### config.mk
export PLATFORM = ihp-sg13g2
export DESIGN_NAME = pc_sequencer_flat
export DESIGN_NICKNAME = d
export VERILOG_FILES = /design/src/rtl/pc_sequencer_if.sv /design/src/rtl/pc_sequencer.sv /design/src/flat_wrapper.sv
export SDC_FILE = /design/constraint.sdc
export NUM_CORES = 1
export LEC_CHECK = 0
export BUFFER_PORTS_ARGS = -buffer_cell sg13g2_buf_4
export CORE_MARGIN = 20
export CORE_UTILIZATION = 38
export CTS_BUF_LIST = sg13g2_buf_4 sg13g2_buf_8
export DETAILED_ROUTE_END_ITERATION = 7
export GPL_TIMING_DRIVEN = 0
export PLACE_DENSITY_LB_ADDON = 0.2
export SLEW_MARGIN = 20
export SYNTH_ARGS = -nofsm -noshare
export SYNTH_HDL_FRONTEND = slang
export SYNTH_SLANG_ARGS = --single-unit
### constraint.sdc
create_clock -name sys_clock -period 2.1 [get_ports sys_clock]
set_input_delay 0.42 -clock sys_clock [delete_from_list [all_inputs] [get_ports sys_clock]]
set_output_delay 0.42 -clock sys_clock [all_outputs]
set_load 0.01 [all_outputs]
### src/rtl/pc_sequencer_if.sv
`default_nettype none
// ============================================================================
//  Interface : pc_sequencer_if
//  Purpose   : Groups the command handshake, memory read request and program
//              counter control/feedback signals of pc_sequencer.
//  Modports  : master - the sequencer (drives PC controls, memory request,
//                       cmd_ready and done; receives commands, read data and
//                       the PC feedback)
//              slave  - the surrounding system (command source, memory and
//                       program counter)
//  Signals   : cmd_valid/cmd/vec_sel  command and vector select
//              data_in                memory read data / branch offset
//              pcl_in/pch_in          current PC fed back
//              INC_en, PCLin_en, PCHin_en, ADLin_en, ADHin_en, ADLout, ADHout
//                                     program counter controls and load value
//              mem_addr/mem_rd        memory read request
//              cmd_ready/done         handshake status
//  Revision  : 1.0 - initial release
// ============================================================================
interface pc_sequencer_if;
    logic        cmd_valid;
    logic [1:0]  cmd;
    logic [1:0]  vec_sel;
    logic [7:0]  data_in;
    logic [7:0]  pcl_in;
    logic [7:0]  pch_in;

    logic        INC_en;
    logic        PCLin_en;
    logic        PCHin_en;
    logic        ADLin_en;
    logic        ADHin_en;
    logic [7:0]  ADLout;
    logic [7:0]  ADHout;
    logic [15:0] mem_addr;
    logic        mem_rd;
    logic        cmd_ready;
    logic        done;

    modport master (
        input  cmd_valid, cmd, vec_sel, data_in, pcl_in, pch_in,
        output INC_en, PCLin_en, PCHin_en, ADLin_en, ADHin_en,
        output ADLout, ADHout, mem_addr, mem_rd, cmd_ready, done
    );

    modport slave (
        output cmd_valid, cmd, vec_sel, data_in, pcl_in, pch_in,
        input  INC_en, PCLin_en, PCHin_en, ADLin_en, ADHin_en,
        input  ADLout, ADHout, mem_addr, mem_rd, cmd_ready, done
    );
endinterface
`default_nettype wire

### src/rtl/pc_sequencer.sv
`default_nettype none
// ============================================================================
//  Module    : pc_sequencer
//  Purpose   : Control sequencer for an 8-bit CPU program counter. Executes
//              INC, JMP (absolute, two byte fetch), BRANCH (signed 8-bit
//              relative with page fix-up) and VECTOR (NMI/RESET/IRQ fetch)
//              commands, one step per sys_clock edge qualified by CLOCK_ph2.
//  Ports     : sys_clock  system clock, rising edge
//              rst        synchronous active-high reset; starts RESET vector
//              CLOCK_ph2  step strobe
//              bus        pc_sequencer_if.master (commands, memory, PC)
//  Revision  : 1.0 - initial release
// ============================================================================
module pc_sequencer (
    input  logic           sys_clock,
    input  logic           rst,
    input  logic           CLOCK_ph2,
    pc_sequencer_if.master bus
);

    typedef enum logic [2:0] {
        IDLE   = 3'd0,
        RD_LO  = 3'd1,
        RD_HI  = 3'd2,
        LOAD   = 3'd3,
        BR_ADD = 3'd4,
        BR_FIX = 3'd5,
        VEC_LO = 3'd6,
        VEC_HI = 3'd7
    } state_t;

    localparam logic [1:0] CMD_INC    = 2'b00;
    localparam logic [1:0] CMD_JMP    = 2'b01;
    localparam logic [1:0] CMD_BRANCH = 2'b10;
    localparam logic [1:0] CMD_VECTOR = 2'b11;

    localparam logic [1:0] VEC_NMI    = 2'b00;
    localparam logic [1:0] VEC_RESET  = 2'b01;
    localparam logic [1:0] VEC_IRQ    = 2'b10;

    state_t      state;
    logic [7:0]  lo;
    logic [7:0]  hi;
    logic [7:0]  offset;
    logic [1:0]  vec;

    logic        accept;
    logic [7:0]  vec_base;
    logic [8:0]  sum9;
    logic        page_cross;
    logic [15:0] pc;

    assign pc     = {bus.pch_in, bus.pcl_in};
    assign accept = (state == IDLE) && bus.cmd_valid && CLOCK_ph2 && !rst;

    // Low byte of the vector address; the unused select code falls back to
    // the RESET vector.
    always_comb begin
        case (vec)
            VEC_NMI: vec_base = 8'hFA;
            VEC_IRQ: vec_base = 8'hFE;
            default: vec_base = 8'hFC;
        endcase
    end

    // The offset is sign-extended into bit 8. Bit 8 of the sum is then set
    // exactly when the result leaves the current page: as a carry for a
    // positive offset, and (because a non-crossing negative sum wraps bit 8
    // back to zero) as a borrow for a negative one. The direction of the
    // crossing is simply the sign of the offset.
    assign sum9       = {1'b0, bus.pcl_in} + {offset[7], offset};
    assign page_cross = sum9[8];

    // Output decode from the current state. Nothing here depends on
    // CLOCK_ph2 except done (and the INC accept), so outputs stay stable
    // while the step strobe is low.
    always_comb begin
        bus.INC_en    = 1'b0;
        bus.PCLin_en  = 1'b0;
        bus.PCHin_en  = 1'b0;
        bus.ADLin_en  = 1'b0;
        bus.ADHin_en  = 1'b0;
        bus.ADLout    = lo;
        bus.ADHout    = hi;
        bus.mem_addr  = pc;
        bus.mem_rd    = 1'b0;
        bus.cmd_ready = 1'b0;
        bus.done      = 1'b0;

        case (state)
            IDLE: begin
                bus.cmd_ready = 1'b1;
                bus.PCLin_en  = 1'b1;
                bus.PCHin_en  = 1'b1;
                if (accept && (bus.cmd == CMD_INC)) begin
                    bus.INC_en = 1'b1;
                    bus.done   = 1'b1;
                end
            end
            RD_LO: begin
                bus.mem_rd   = 1'b1;
                bus.INC_en   = 1'b1;
                bus.PCLin_en = 1'b1;
                bus.PCHin_en = 1'b1;
            end
            RD_HI: begin
                bus.mem_rd   = 1'b1;
                bus.PCLin_en = 1'b1;
                bus.PCHin_en = 1'b1;
            end
            LOAD: begin
                bus.ADLout   = lo;
                bus.ADHout   = hi;
                bus.ADLin_en = 1'b1;
                bus.ADHin_en = 1'b1;
                bus.done     = CLOCK_ph2;
            end
            BR_ADD: begin
                bus.ADLout   = sum9[7:0];
                bus.ADLin_en = 1'b1;
                bus.PCHin_en = 1'b1;
                bus.done     = CLOCK_ph2 && !page_cross;
            end
            BR_FIX: begin
                bus.ADHout   = offset[7] ? (bus.pch_in - 8'd1) : (bus.pch_in + 8'd1);
                bus.ADHin_en = 1'b1;
                bus.PCLin_en = 1'b1;
                bus.done     = CLOCK_ph2;
            end
            VEC_LO: begin
                bus.mem_addr = {8'hFF, vec_base};
                bus.mem_rd   = 1'b1;
                bus.PCLin_en = 1'b1;
                bus.PCHin_en = 1'b1;
            end
            VEC_HI: begin
                bus.mem_addr = {8'hFF, vec_base + 8'd1};
                bus.mem_rd   = 1'b1;
                bus.PCLin_en = 1'b1;
                bus.PCHin_en = 1'b1;
            end
            default: begin
                bus.PCLin_en = 1'b1;
                bus.PCHin_en = 1'b1;
            end
        endcase

        // Reset abandons whatever is in flight: no completion is reported
        // and no command can be taken on the reset edge.
        if (rst) begin
            bus.cmd_ready = 1'b0;
            bus.done      = 1'b0;
        end
    end

    // State and operand latches. Reset goes straight into the RESET vector
    // fetch so the PC is reloaded without an explicit command.
    always_ff @(posedge sys_clock) begin
        if (rst) begin
            state  <= VEC_LO;
            vec    <= VEC_RESET;
            lo     <= 8'h00;
            hi     <= 8'h00;
            offset <= 8'h00;
        end else if (CLOCK_ph2) begin
            case (state)
                IDLE: begin
                    if (bus.cmd_valid) begin
                        case (bus.cmd)
                            CMD_JMP: state <= RD_LO;
                            CMD_BRANCH: begin
                                offset <= bus.data_in;
                                state  <= BR_ADD;
                            end
                            CMD_VECTOR: begin
                                vec   <= bus.vec_sel;
                                state <= VEC_LO;
                            end
                            default: state <= IDLE;
                        endcase
                    end
                end
                RD_LO: begin
                    lo    <= bus.data_in;
                    state <= RD_HI;
                end
                RD_HI: begin
                    hi    <= bus.data_in;
                    state <= LOAD;
                end
                LOAD:   state <= IDLE;
                BR_ADD: state <= page_cross ? BR_FIX : IDLE;
                BR_FIX: state <= IDLE;
                VEC_LO: begin
                    lo    <= bus.data_in;
                    state <= VEC_HI;
                end
                VEC_HI: begin
                    hi    <= bus.data_in;
                    state <= LOAD;
                end
                default: state <= IDLE;
            endcase
        end
    end

endmodule
`default_nettype wire

### src/flat_wrapper.sv
// flat-port wrapper written by rule: the top's interface ports become plain ports
module pc_sequencer_flat 
  (sys_clock, rst, CLOCK_ph2, bus_cmd_valid, bus_cmd, bus_vec_sel, bus_data_in, bus_pcl_in, bus_pch_in, bus_INC_en, bus_PCLin_en, bus_PCHin_en, bus_ADLin_en, bus_ADHin_en, bus_ADLout, bus_ADHout, bus_mem_addr, bus_mem_rd, bus_cmd_ready, bus_done);
  pc_sequencer_if bus_i ();
  input  logic sys_clock;
  input  logic rst;
  input  logic CLOCK_ph2;
  input wire logic [$bits(bus_i.cmd_valid)-1:0] bus_cmd_valid;
  input wire logic [$bits(bus_i.cmd)-1:0] bus_cmd;
  input wire logic [$bits(bus_i.vec_sel)-1:0] bus_vec_sel;
  input wire logic [$bits(bus_i.data_in)-1:0] bus_data_in;
  input wire logic [$bits(bus_i.pcl_in)-1:0] bus_pcl_in;
  input wire logic [$bits(bus_i.pch_in)-1:0] bus_pch_in;
  output wire logic [$bits(bus_i.INC_en)-1:0] bus_INC_en;
  output wire logic [$bits(bus_i.PCLin_en)-1:0] bus_PCLin_en;
  output wire logic [$bits(bus_i.PCHin_en)-1:0] bus_PCHin_en;
  output wire logic [$bits(bus_i.ADLin_en)-1:0] bus_ADLin_en;
  output wire logic [$bits(bus_i.ADHin_en)-1:0] bus_ADHin_en;
  output wire logic [$bits(bus_i.ADLout)-1:0] bus_ADLout;
  output wire logic [$bits(bus_i.ADHout)-1:0] bus_ADHout;
  output wire logic [$bits(bus_i.mem_addr)-1:0] bus_mem_addr;
  output wire logic [$bits(bus_i.mem_rd)-1:0] bus_mem_rd;
  output wire logic [$bits(bus_i.cmd_ready)-1:0] bus_cmd_ready;
  output wire logic [$bits(bus_i.done)-1:0] bus_done;
  assign bus_i.cmd_valid = bus_cmd_valid;
  assign bus_i.cmd = bus_cmd;
  assign bus_i.vec_sel = bus_vec_sel;
  assign bus_i.data_in = bus_data_in;
  assign bus_i.pcl_in = bus_pcl_in;
  assign bus_i.pch_in = bus_pch_in;
  assign bus_INC_en = bus_i.INC_en;
  assign bus_PCLin_en = bus_i.PCLin_en;
  assign bus_PCHin_en = bus_i.PCHin_en;
  assign bus_ADLin_en = bus_i.ADLin_en;
  assign bus_ADHin_en = bus_i.ADHin_en;
  assign bus_ADLout = bus_i.ADLout;
  assign bus_ADHout = bus_i.ADHout;
  assign bus_mem_addr = bus_i.mem_addr;
  assign bus_mem_rd = bus_i.mem_rd;
  assign bus_cmd_ready = bus_i.cmd_ready;
  assign bus_done = bus_i.done;
  pc_sequencer u_core (.sys_clock(sys_clock), .rst(rst), .CLOCK_ph2(CLOCK_ph2), .bus(bus_i));
endmodule
==> impl_table.tex, run 1 <==
\begin{tabular}{lr}
\hline
Metric & Value \\
\hline
\multicolumn{2}{l}{\textbf{Status}} \\
Status & complete, but fails checks \\
Violated checks & negative setup slack \\
\multicolumn{2}{l}{\textbf{STA}} \\
Final Max Tran Viols & 0 \\
Unrepaired setup endpoints after global routing & yes \\
Worst slew slack as a fraction of its limit & 0.8274 \\
Setup slack after layout & -39.71 ps \\
Final count of negative-setup-slack endpoints & 1 \\
Hold slack final & 307.4 ps \\
Final hold violation count & 0 \\
Max Clock Skew & 7.381 ps \\
Max-fanout violation count & 0 \\
Achievable frequency & 467.4 MHz \\
Final total negative setup slack & -39.71 ps \\
Transition at the pin with the smallest max-transition slack & 432.8 ps \\
Final min period & 2140 ps \\
Final Cycle Share & 1.019 \\
\multicolumn{2}{l}{\textbf{Synth}} \\
Post-synth design cell area & 0.003990 mm2 \\
Commonest cells in the synthesized netlist & sg13g2\_nand2\_1, sg13g2\_nand2b\_1, sg13g2\_dfrbpq\_1 \\
Synthesis Warnings & 1 \\
Number of distinct library cells after synthesis & 27 \\
Biggest area contributors in the synthesized netlist & sg13g2\_dfrbpq\_1, sg13g2\_nand2\_1, sg13g2\_nand2b\_1, sg13g2\_mux2\_1, sg13g2\_xnor2\_1 \\
Syn Inst Count & 295 \\
Avg Cell Area, Syn & 13.52 um2 \\
Share of the yosys chip area belonging to registers & 0.3561 \\
Leading register cell type out of synthesis & sg13g2\_dfrbpq\_1 \\
Synthesized flop and latch total & 29 \\
Most frequently used cell type in the post-synthesis netlist & sg13g2\_nand2\_1 \\
Synth top area share & 0.3561 \\
Yosys top cell by area & sg13g2\_dfrbpq\_1 \\
\multicolumn{2}{l}{\textbf{Die}} \\
Die ar. & 0.02030 mm2 \\
Core area & 0.01005 mm2 \\
Initial cell density of the core & 0.3971 \\
Horizontal extent of the die & 142.5 um \\
Num ports & 72 \\
Standard-cell row count & 26 \\
Die Height & 142.5 um \\
Tapcells & 0 \\
\multicolumn{2}{l}{\textbf{Clock tree}} \\
Quantity of hold-fixing buffers added after cts & 0 \\
Clock Path Buffers & 2 \\
Master cell of the clock root buffer & sg13g2\_buf\_4 \\
Clock edge transition at the registers on the reported setup and hold paths & 40 ps \\
Number of sinks handled by clock tree synthesis & 29 \\
Inserted Clock Buffers & 9 \\
Clock insertion delay at the later pin of the skew report & 230 ps \\
CTS tree & built \\
Number of levels in the clock H-tree & 3 \\
\multicolumn{2}{l}{\textbf{Worst setup path}} \\
Required @ worst endpoint & 1680 ps \\
R2R depth & 9 \\
Peak per-stage delay on the critical path & 170 ps \\
Top fanout value on the critical path & 4 \\
Critical R2R Launch & u\_core.state[0] \\
Setup crit end kind & primary output \\
End of the worst register-to-register path & u\_core.offset[5] \\
Startpoint class of the critical path & primary input \\
Type of the worst setup path & primary input to primary output \\
Cells along the critical path & buf\_4 > and2\_2 > a221oi\_1 > buf\_2 > o21ai\_1 > a221oi\_1 > buf\_2 > nor2\_2 > xor2\_1 > o21ai\_1 > buf\_4 \\
Critical path's slowest cell & sg13g2\_a221oi\_1 \\
Slack of the worst reg-to-reg path & 350 ps \\
Arrival time at the worst endpoint & 1720 ps \\
\multicolumn{2}{l}{\textbf{Drt}} \\
Metal3 wire len & 4231 um \\
DRT iter0 DRCs & 107 \\
Post-detailed-route DRC marker count & 0 \\
Wire length per cell & 22.91 um \\
Routed Antenna Nets & 0 \\
Routed length on Metal4 & 163 um \\
Routed vias & 2227 \\
Final wirelength & 9691 um \\
Vias per cell & 5.265 \\
Metal2 WL & 5284 um \\
First-pass detailed-route iteration total & 4 \\
\multicolumn{2}{l}{\textbf{Placement}} \\
Minimum setup slack after placement & -248.9 ps \\
Global placement routability congestion & 0.4942 \\
Placed wire-length estimate after detailed placement & 8109 um \\
Total cell area at the placement stage & 0.005303 mm2 \\
PortBufs & 70 \\
\multicolumn{2}{l}{\textbf{Hold path}} \\
Number of instances on the worst hold path & 2 \\
Hold crit path type & register to register \\
Worst-case hold path end point & u\_core.hi[3] \\
Worst hold path startpoint & u\_core.hi[3] \\
\multicolumn{2}{l}{\textbf{Cells and area}} \\
Post-layout util & 0.5506 \\
Fraction of layout cells with a size suffix above 1 & 0.2128 \\
Final instance area & 0.005532 mm2 \\
Filler Cells Inserted & 617 \\
Antenna Cells & 0 \\
Total number of nets in the final design & 454 \\
Area grow syn2layout & 38.65\% \\
\multicolumn{2}{l}{\textbf{Global route}} \\
Vias in the first global route & 2266 \\
Pin count of the biggest net entering global routing & 9 \\
Antenna violations before repair & 0 \\
GRT Total Usage & 0.06655 \\
Overall overflow remaining after global route & 0 \\
First-pass GRT wire length & 14590 um \\
\multicolumn{2}{l}{\textbf{Run}} \\
Maximum Capacitance Violations & 0 \\
\multicolumn{2}{l}{\textbf{Power}} \\
Peak VDD IR & 3.924 mV \\
Power per cell area & 240.0 mW/mm2 \\
Leakage & 307.9 nW \\
\hline
\end{tabular}
-- state kept, by name (all words and copies together) (netlist names) --
register and count:
u_core.hi 8, u_core.lo 8, u_core.offset 8, u_core.state 3, u_core.vec 2
-- layout by cell type (no fill, tap or decap) --
cell,netlist,routed
sg13g2_a21o_1,5,5
sg13g2_a21oi_1,28,28
sg13g2_a221oi_1,2,2
sg13g2_and2_1,3,3
sg13g2_and2_2,1,1
sg13g2_buf_1,11,23
sg13g2_buf_16,0,1
sg13g2_buf_2,0,6
sg13g2_buf_4,1,79
sg13g2_dfrbpq_1,29,29
sg13g2_inv_1,11,14
sg13g2_mux2_1,15,15
sg13g2_nand2_1,45,44
sg13g2_nand2_2,0,1
sg13g2_nand2b_1,31,31
sg13g2_nand3_1,10,10
sg13g2_nand3b_1,2,2
sg13g2_nor2_1,16,16
sg13g2_nor2_2,1,1
sg13g2_nor2b_1,13,13
sg13g2_nor3_1,7,7
sg13g2_nor4_1,1,1
sg13g2_o21ai_1,27,27
sg13g2_or2_1,8,8
sg13g2_or3_1,1,1
sg13g2_or3_2,1,1
sg13g2_or4_1,1,1
sg13g2_tiehi,1,29
sg13g2_xnor2_1,18,18
sg13g2_xor2_1,6,6
-- critical path, delay by kind of cell --
family | cells | cell delay [ps]
AO/OA/AOI/OAI | 4 | 560
XOR/XNOR | 1 | 130
buffers and inverters | 4 | 450
AND/OR/NAND/NOR | 2 | 150
-- cell families after synthesis --
group	synth area share
AND/OR/NAND/NOR	0.2997
AO/OA/AOI/OAI	0.1482
flip-flops	0.3561
XOR/XNOR	0.08731
buffers and inverters	0.03865
multiplexers	0.06821
other	0.001819
-- worst max-delay path by stage --
stage / startpoint / to / slack [ps] / depth (start not counted)
6_report: bus_pcl_in[0] / bus_ADLout[7] / -40 / 11
5_1_grt: bus_pcl_in[1] / bus_ADLout[7] / -110 / 11
4_1_cts: u_core.state[1] / bus_mem_addr[6] / 3 / 8
3_5_place_dp: bus_pcl_in[0] / bus_ADLout[7] / -250 / 9
3_3_place_gp: bus_pcl_in[0] / bus_ADLout[7] / -220 / 9
2_1_floorplan: bus_pcl_in[1] / bus_done / 200 / 7
-- area by class of cell --
class                           instances  area [um2]  share of cell area
Clock buffer                            9       130.6             0.02361
Inverter                               11       59.88             0.01082
Clock inverter                          3       16.33            0.002952
Tie cell                               29       210.5             0.03805
Buffer                                 12       94.35             0.01705
Sequential cell                        29        1421              0.2568
Multi-Input combinational cell        242        2411              0.4359
Timing Repair Buffer                   88        1188              0.2148
-- metrics by stage --
stage               total power, mW  cells
floorplan                    0.9029    323
global placement              1.023    393
detailed placement            1.033    406
CTS                           1.333    423
global route                  1.383    423
finish                        1.328    423
-- power by group --
part / switching (mW) / internal [mW] / total, mW
clock network: 0.140 / 0.161 / 0.301
logic: 0.116 / 0.137 / 0.253
registers: 0.00711 / 0.767 / 0.774
total: 0.263 / 1.07 / 1.33
-- routing by layer --
| metal | up-vias | GRT usage | share of wire |
|---|---|---|---|
| Metal1 | 1229 | - | - |
| Metal2 | 951 | 0.1667 | 0.55 |
| Metal3 | 42 | 0.1065 | 0.44 |
| Metal4 | 5 | 0 | 0.017 |
| Metal5 | - | 0 | 0.0012 |
-- repair_timing --
action	4_1_cts	5_1_grt
setup endpoints to repair	10	15
pin swaps	4	7
gates resized for setup	1	6
cloned	0	0
setup buffers	5	1
(Power assumes the default switching activity.)
==> inputs of run 2 (changes only) <==
CORE_ASPECT_RATIO = 0.75   (was unset)
RECOVER_POWER = 25   (was unset)
==> impl_table.tex, run 2 (same netlist as run 1, synthesis figures left out) <==
\begin{tabular}{lr}
\hline
Metric & Value \\
\hline
\multicolumn{2}{l}{\textbf{Global route}} \\
Pin count of the biggest net entering global routing & 9 (unchanged) \\
Antenna violations before repair & 0 (unchanged) \\
Overall overflow remaining after global route & 0 (unchanged) \\
First-pass GRT wire length & 15530 um (was 14590 um) \\
GRT Total Usage & 0.07037 (was 0.06655) \\
Vias in the first global route & 2431 (was 2266) \\
\multicolumn{2}{l}{\textbf{Die}} \\
Horizontal extent of the die & 158.3 um (was 142.5 um) \\
Die Height & 128.7 um (was 142.5 um) \\
Initial cell density of the core & 0.4063 (was 0.3971) \\
Die ar. & 0.02038 mm2 (was 0.02030 mm2) \\
Num ports & 72 (unchanged) \\
Standard-cell row count & 22 (was 26) \\
Tapcells & 0 (unchanged) \\
Core area & 0.009820 mm2 (was 0.01005 mm2) \\
\multicolumn{2}{l}{\textbf{STA}} \\
Setup slack after layout & 13.18 ps (was -39.71 ps) \\
Final hold violation count & 0 (unchanged) \\
Final count of negative-setup-slack endpoints & 0 (was 1) \\
Final Cycle Share & 0.9937 (was 1.019) \\
Max-fanout violation count & 0 (unchanged) \\
Transition at the pin with the smallest max-transition slack & 406.9 ps (was 432.8 ps) \\
Achievable frequency & 479.2 MHz (was 467.4 MHz) \\
Worst slew slack as a fraction of its limit & 0.8377 (was 0.8274) \\
Final Max Tran Viols & 0 (unchanged) \\
Final min period & 2087 ps (was 2140 ps) \\
Unrepaired setup endpoints after global routing & yes (unchanged) \\
Max Clock Skew & 3.242 ps (was 7.381 ps) \\
\multicolumn{2}{l}{\textbf{Cells and area}} \\
Commonest cells after routing, fill and taps aside & sg13g2\_buf\_4, sg13g2\_nand2\_1, sg13g2\_nand2b\_1 (unchanged) \\
Fraction of layout cells with a size suffix above 1 & 0.2140 (was 0.2128) \\
Most common library cell in the layout ignoring fill and taps & sg13g2\_buf\_4 (unchanged) \\
Total number of nets in the final design & 461 (was 454) \\
Antenna Cells & 0 (unchanged) \\
Number of non-filler instances in the completed layout & 430 (was 423) \\
Regs by FF count & u\_core.hi (8), u\_core.lo (8), u\_core.offset (8) (unchanged) \\
Area grow syn2layout & 40.65\% (was 38.65\%) \\
\multicolumn{2}{l}{\textbf{Placement}} \\
PortBufs & 70 (unchanged) \\
Global placement routability congestion & 0.5315 (was 0.4942) \\
Minimum setup slack after placement & -245.5 ps (was -248.9 ps) \\
Placed wire-length estimate after detailed placement & 8402 um (was 8109 um) \\
Cell total after placement & 406 (unchanged) \\
\multicolumn{2}{l}{\textbf{Drt}} \\
Routed vias & 2289 (was 2227) \\
Routed Antenna Nets & 0 (unchanged) \\
First-pass detailed-route iteration total & 4 (unchanged) \\
Wire length per cell & 24.17 um (was 22.91 um) \\
DRT iter0 DRCs & 120 (was 107) \\
Post-detailed-route DRC marker count & 0 (unchanged) \\
Vias per cell & 5.323 (was 5.265) \\
Final wirelength & 10390 um (was 9691 um) \\
\multicolumn{2}{l}{\textbf{Clock tree}} \\
CTS tree & built (unchanged) \\
Number of sinks handled by clock tree synthesis & 29 (unchanged) \\
Clock Path Buffers & 2 (unchanged) \\
Inserted Clock Buffers & 9 (unchanged) \\
Number of levels in the clock H-tree & 3 (unchanged) \\
Master cell of the clock root buffer & sg13g2\_buf\_4 (unchanged) \\
Clock edge transition at the registers on the reported setup and hold paths & 40 ps (about the same) \\
Quantity of hold-fixing buffers added after cts & 0 (unchanged) \\
Clock insertion delay at the later pin of the skew report & 220 ps (was 230 ps) \\
\multicolumn{2}{l}{\textbf{Hold path}} \\
Hold crit path type & register to register (unchanged) \\
\multicolumn{2}{l}{\textbf{Worst setup path}} \\
Required @ worst endpoint & 1680 ps (about the same) \\
Setup crit end kind & primary output (unchanged) \\
Type of the worst setup path & primary input to primary output (unchanged) \\
Top fanout value on the critical path & 3 (was 4) \\
Startpoint class of the critical path & primary input (unchanged) \\
Arrival time at the worst endpoint & 1670 ps (was 1720 ps) \\
\multicolumn{2}{l}{\textbf{Status}} \\
Status & completed (was complete, but fails checks) \\
\multicolumn{2}{l}{\textbf{Power}} \\
Leakage & 294.5 nW (was 307.9 nW) \\
Peak VDD IR & 4.382 mV (was 3.924 mV) \\
Power per cell area & 238.9 mW/mm2 (was 240.0 mW/mm2) \\
\multicolumn{2}{l}{\textbf{Run}} \\
Maximum Capacitance Violations & 0 (unchanged) \\
\hline
\end{tabular}
[run 2: cell types whose count changed in the layout (fill, tap and decap cells not counted), moves of 2 or more]
| cell | delta |
|---|---|
| sg13g2_nor3_1 | -2 |
| sg13g2_buf_1 | +6 |
| sg13g2_dlygate4sd2_1 | +4 |
| sg13g2_buf_4 | -3 |
| sg13g2_nor3_2 | +2 |
[run 2: repair_timing]
item	CTS	global route
setup buffers	10	4
endpoints found under the setup margin	15	15
hold endpoints to repair	0	0
resized for setup	6	10
pin swaps	7	11
cloned	0	0
[run 2: final cells by class]
cell class	instances	area, um2
inverter	11	61.69
sequential	29	1422
clock buffer	9	130.6
fill	562	4208
tie	29	210.5
multi-input combinational	242	2429
buffer	12	94.35
clock inverter	3	16.33
timing repair buffer	95	1246
[run 2: critical path, cell delays in order]
cell             delay, ps
sg13g2_buf_4            60
sg13g2_and2_2           90
sg13g2_a221oi_1        190
sg13g2_buf_2           130
sg13g2_o21ai_1          90
sg13g2_a221oi_1        140
sg13g2_buf_2           130
sg13g2_nor2_2           50
sg13g2_mux2_1          140
sg13g2_o21ai_1         110
sg13g2_buf_4           120
[run 2: worst paths after layout]
check                                startpoint                to  slack (ps)  cells after the start
worst max register to register  u_core.state[0]  u_core.offset[7]         340                      9
worst max-delay path              bus_pcl_in[0]          bus_done          10                     11
worst min-delay path               u_core.hi[5]      u_core.hi[5]         310                      2
worst min register to register     u_core.hi[5]      u_core.hi[5]         310                      2
[run 2: power breakdown]
group	switching (mW)	internal, mW
sequential	0.00746	0.767
combinational	0.119	0.138
clock	0.149	0.161
[run 2: through the flow]
step	setup TNS (ps)	area [um2]	hold WS, ps	power [mW]	util
2_1_floorplan	0	4193	283.1	0.9029	-
3_3_place_gp	-464.1	5209	298.9	1.023	0.5305
3_5_place_dp	-483.6	5303	297.3	1.034	0.5401
4_1_cts	-4.543	5565	309.3	1.348	0.5667
5_1_grt	-345.3	5612	326.8	1.395	0.5715
6_report	0	5612	306.4	1.341	0.5715
[run 2: per-layer routing]
| metal | global-route usage | wire, um | up-vias |
|---|---|---|---|
| Metal3 | 0.1311 | 5180 | 33 |
| Metal4 | 0 | 173 | 0 |
| Metal5 | 0 | 0 | - |
| Metal2 | 0.1521 | 5039 | 1012 |
| Metal1 | - | - | 1244 |
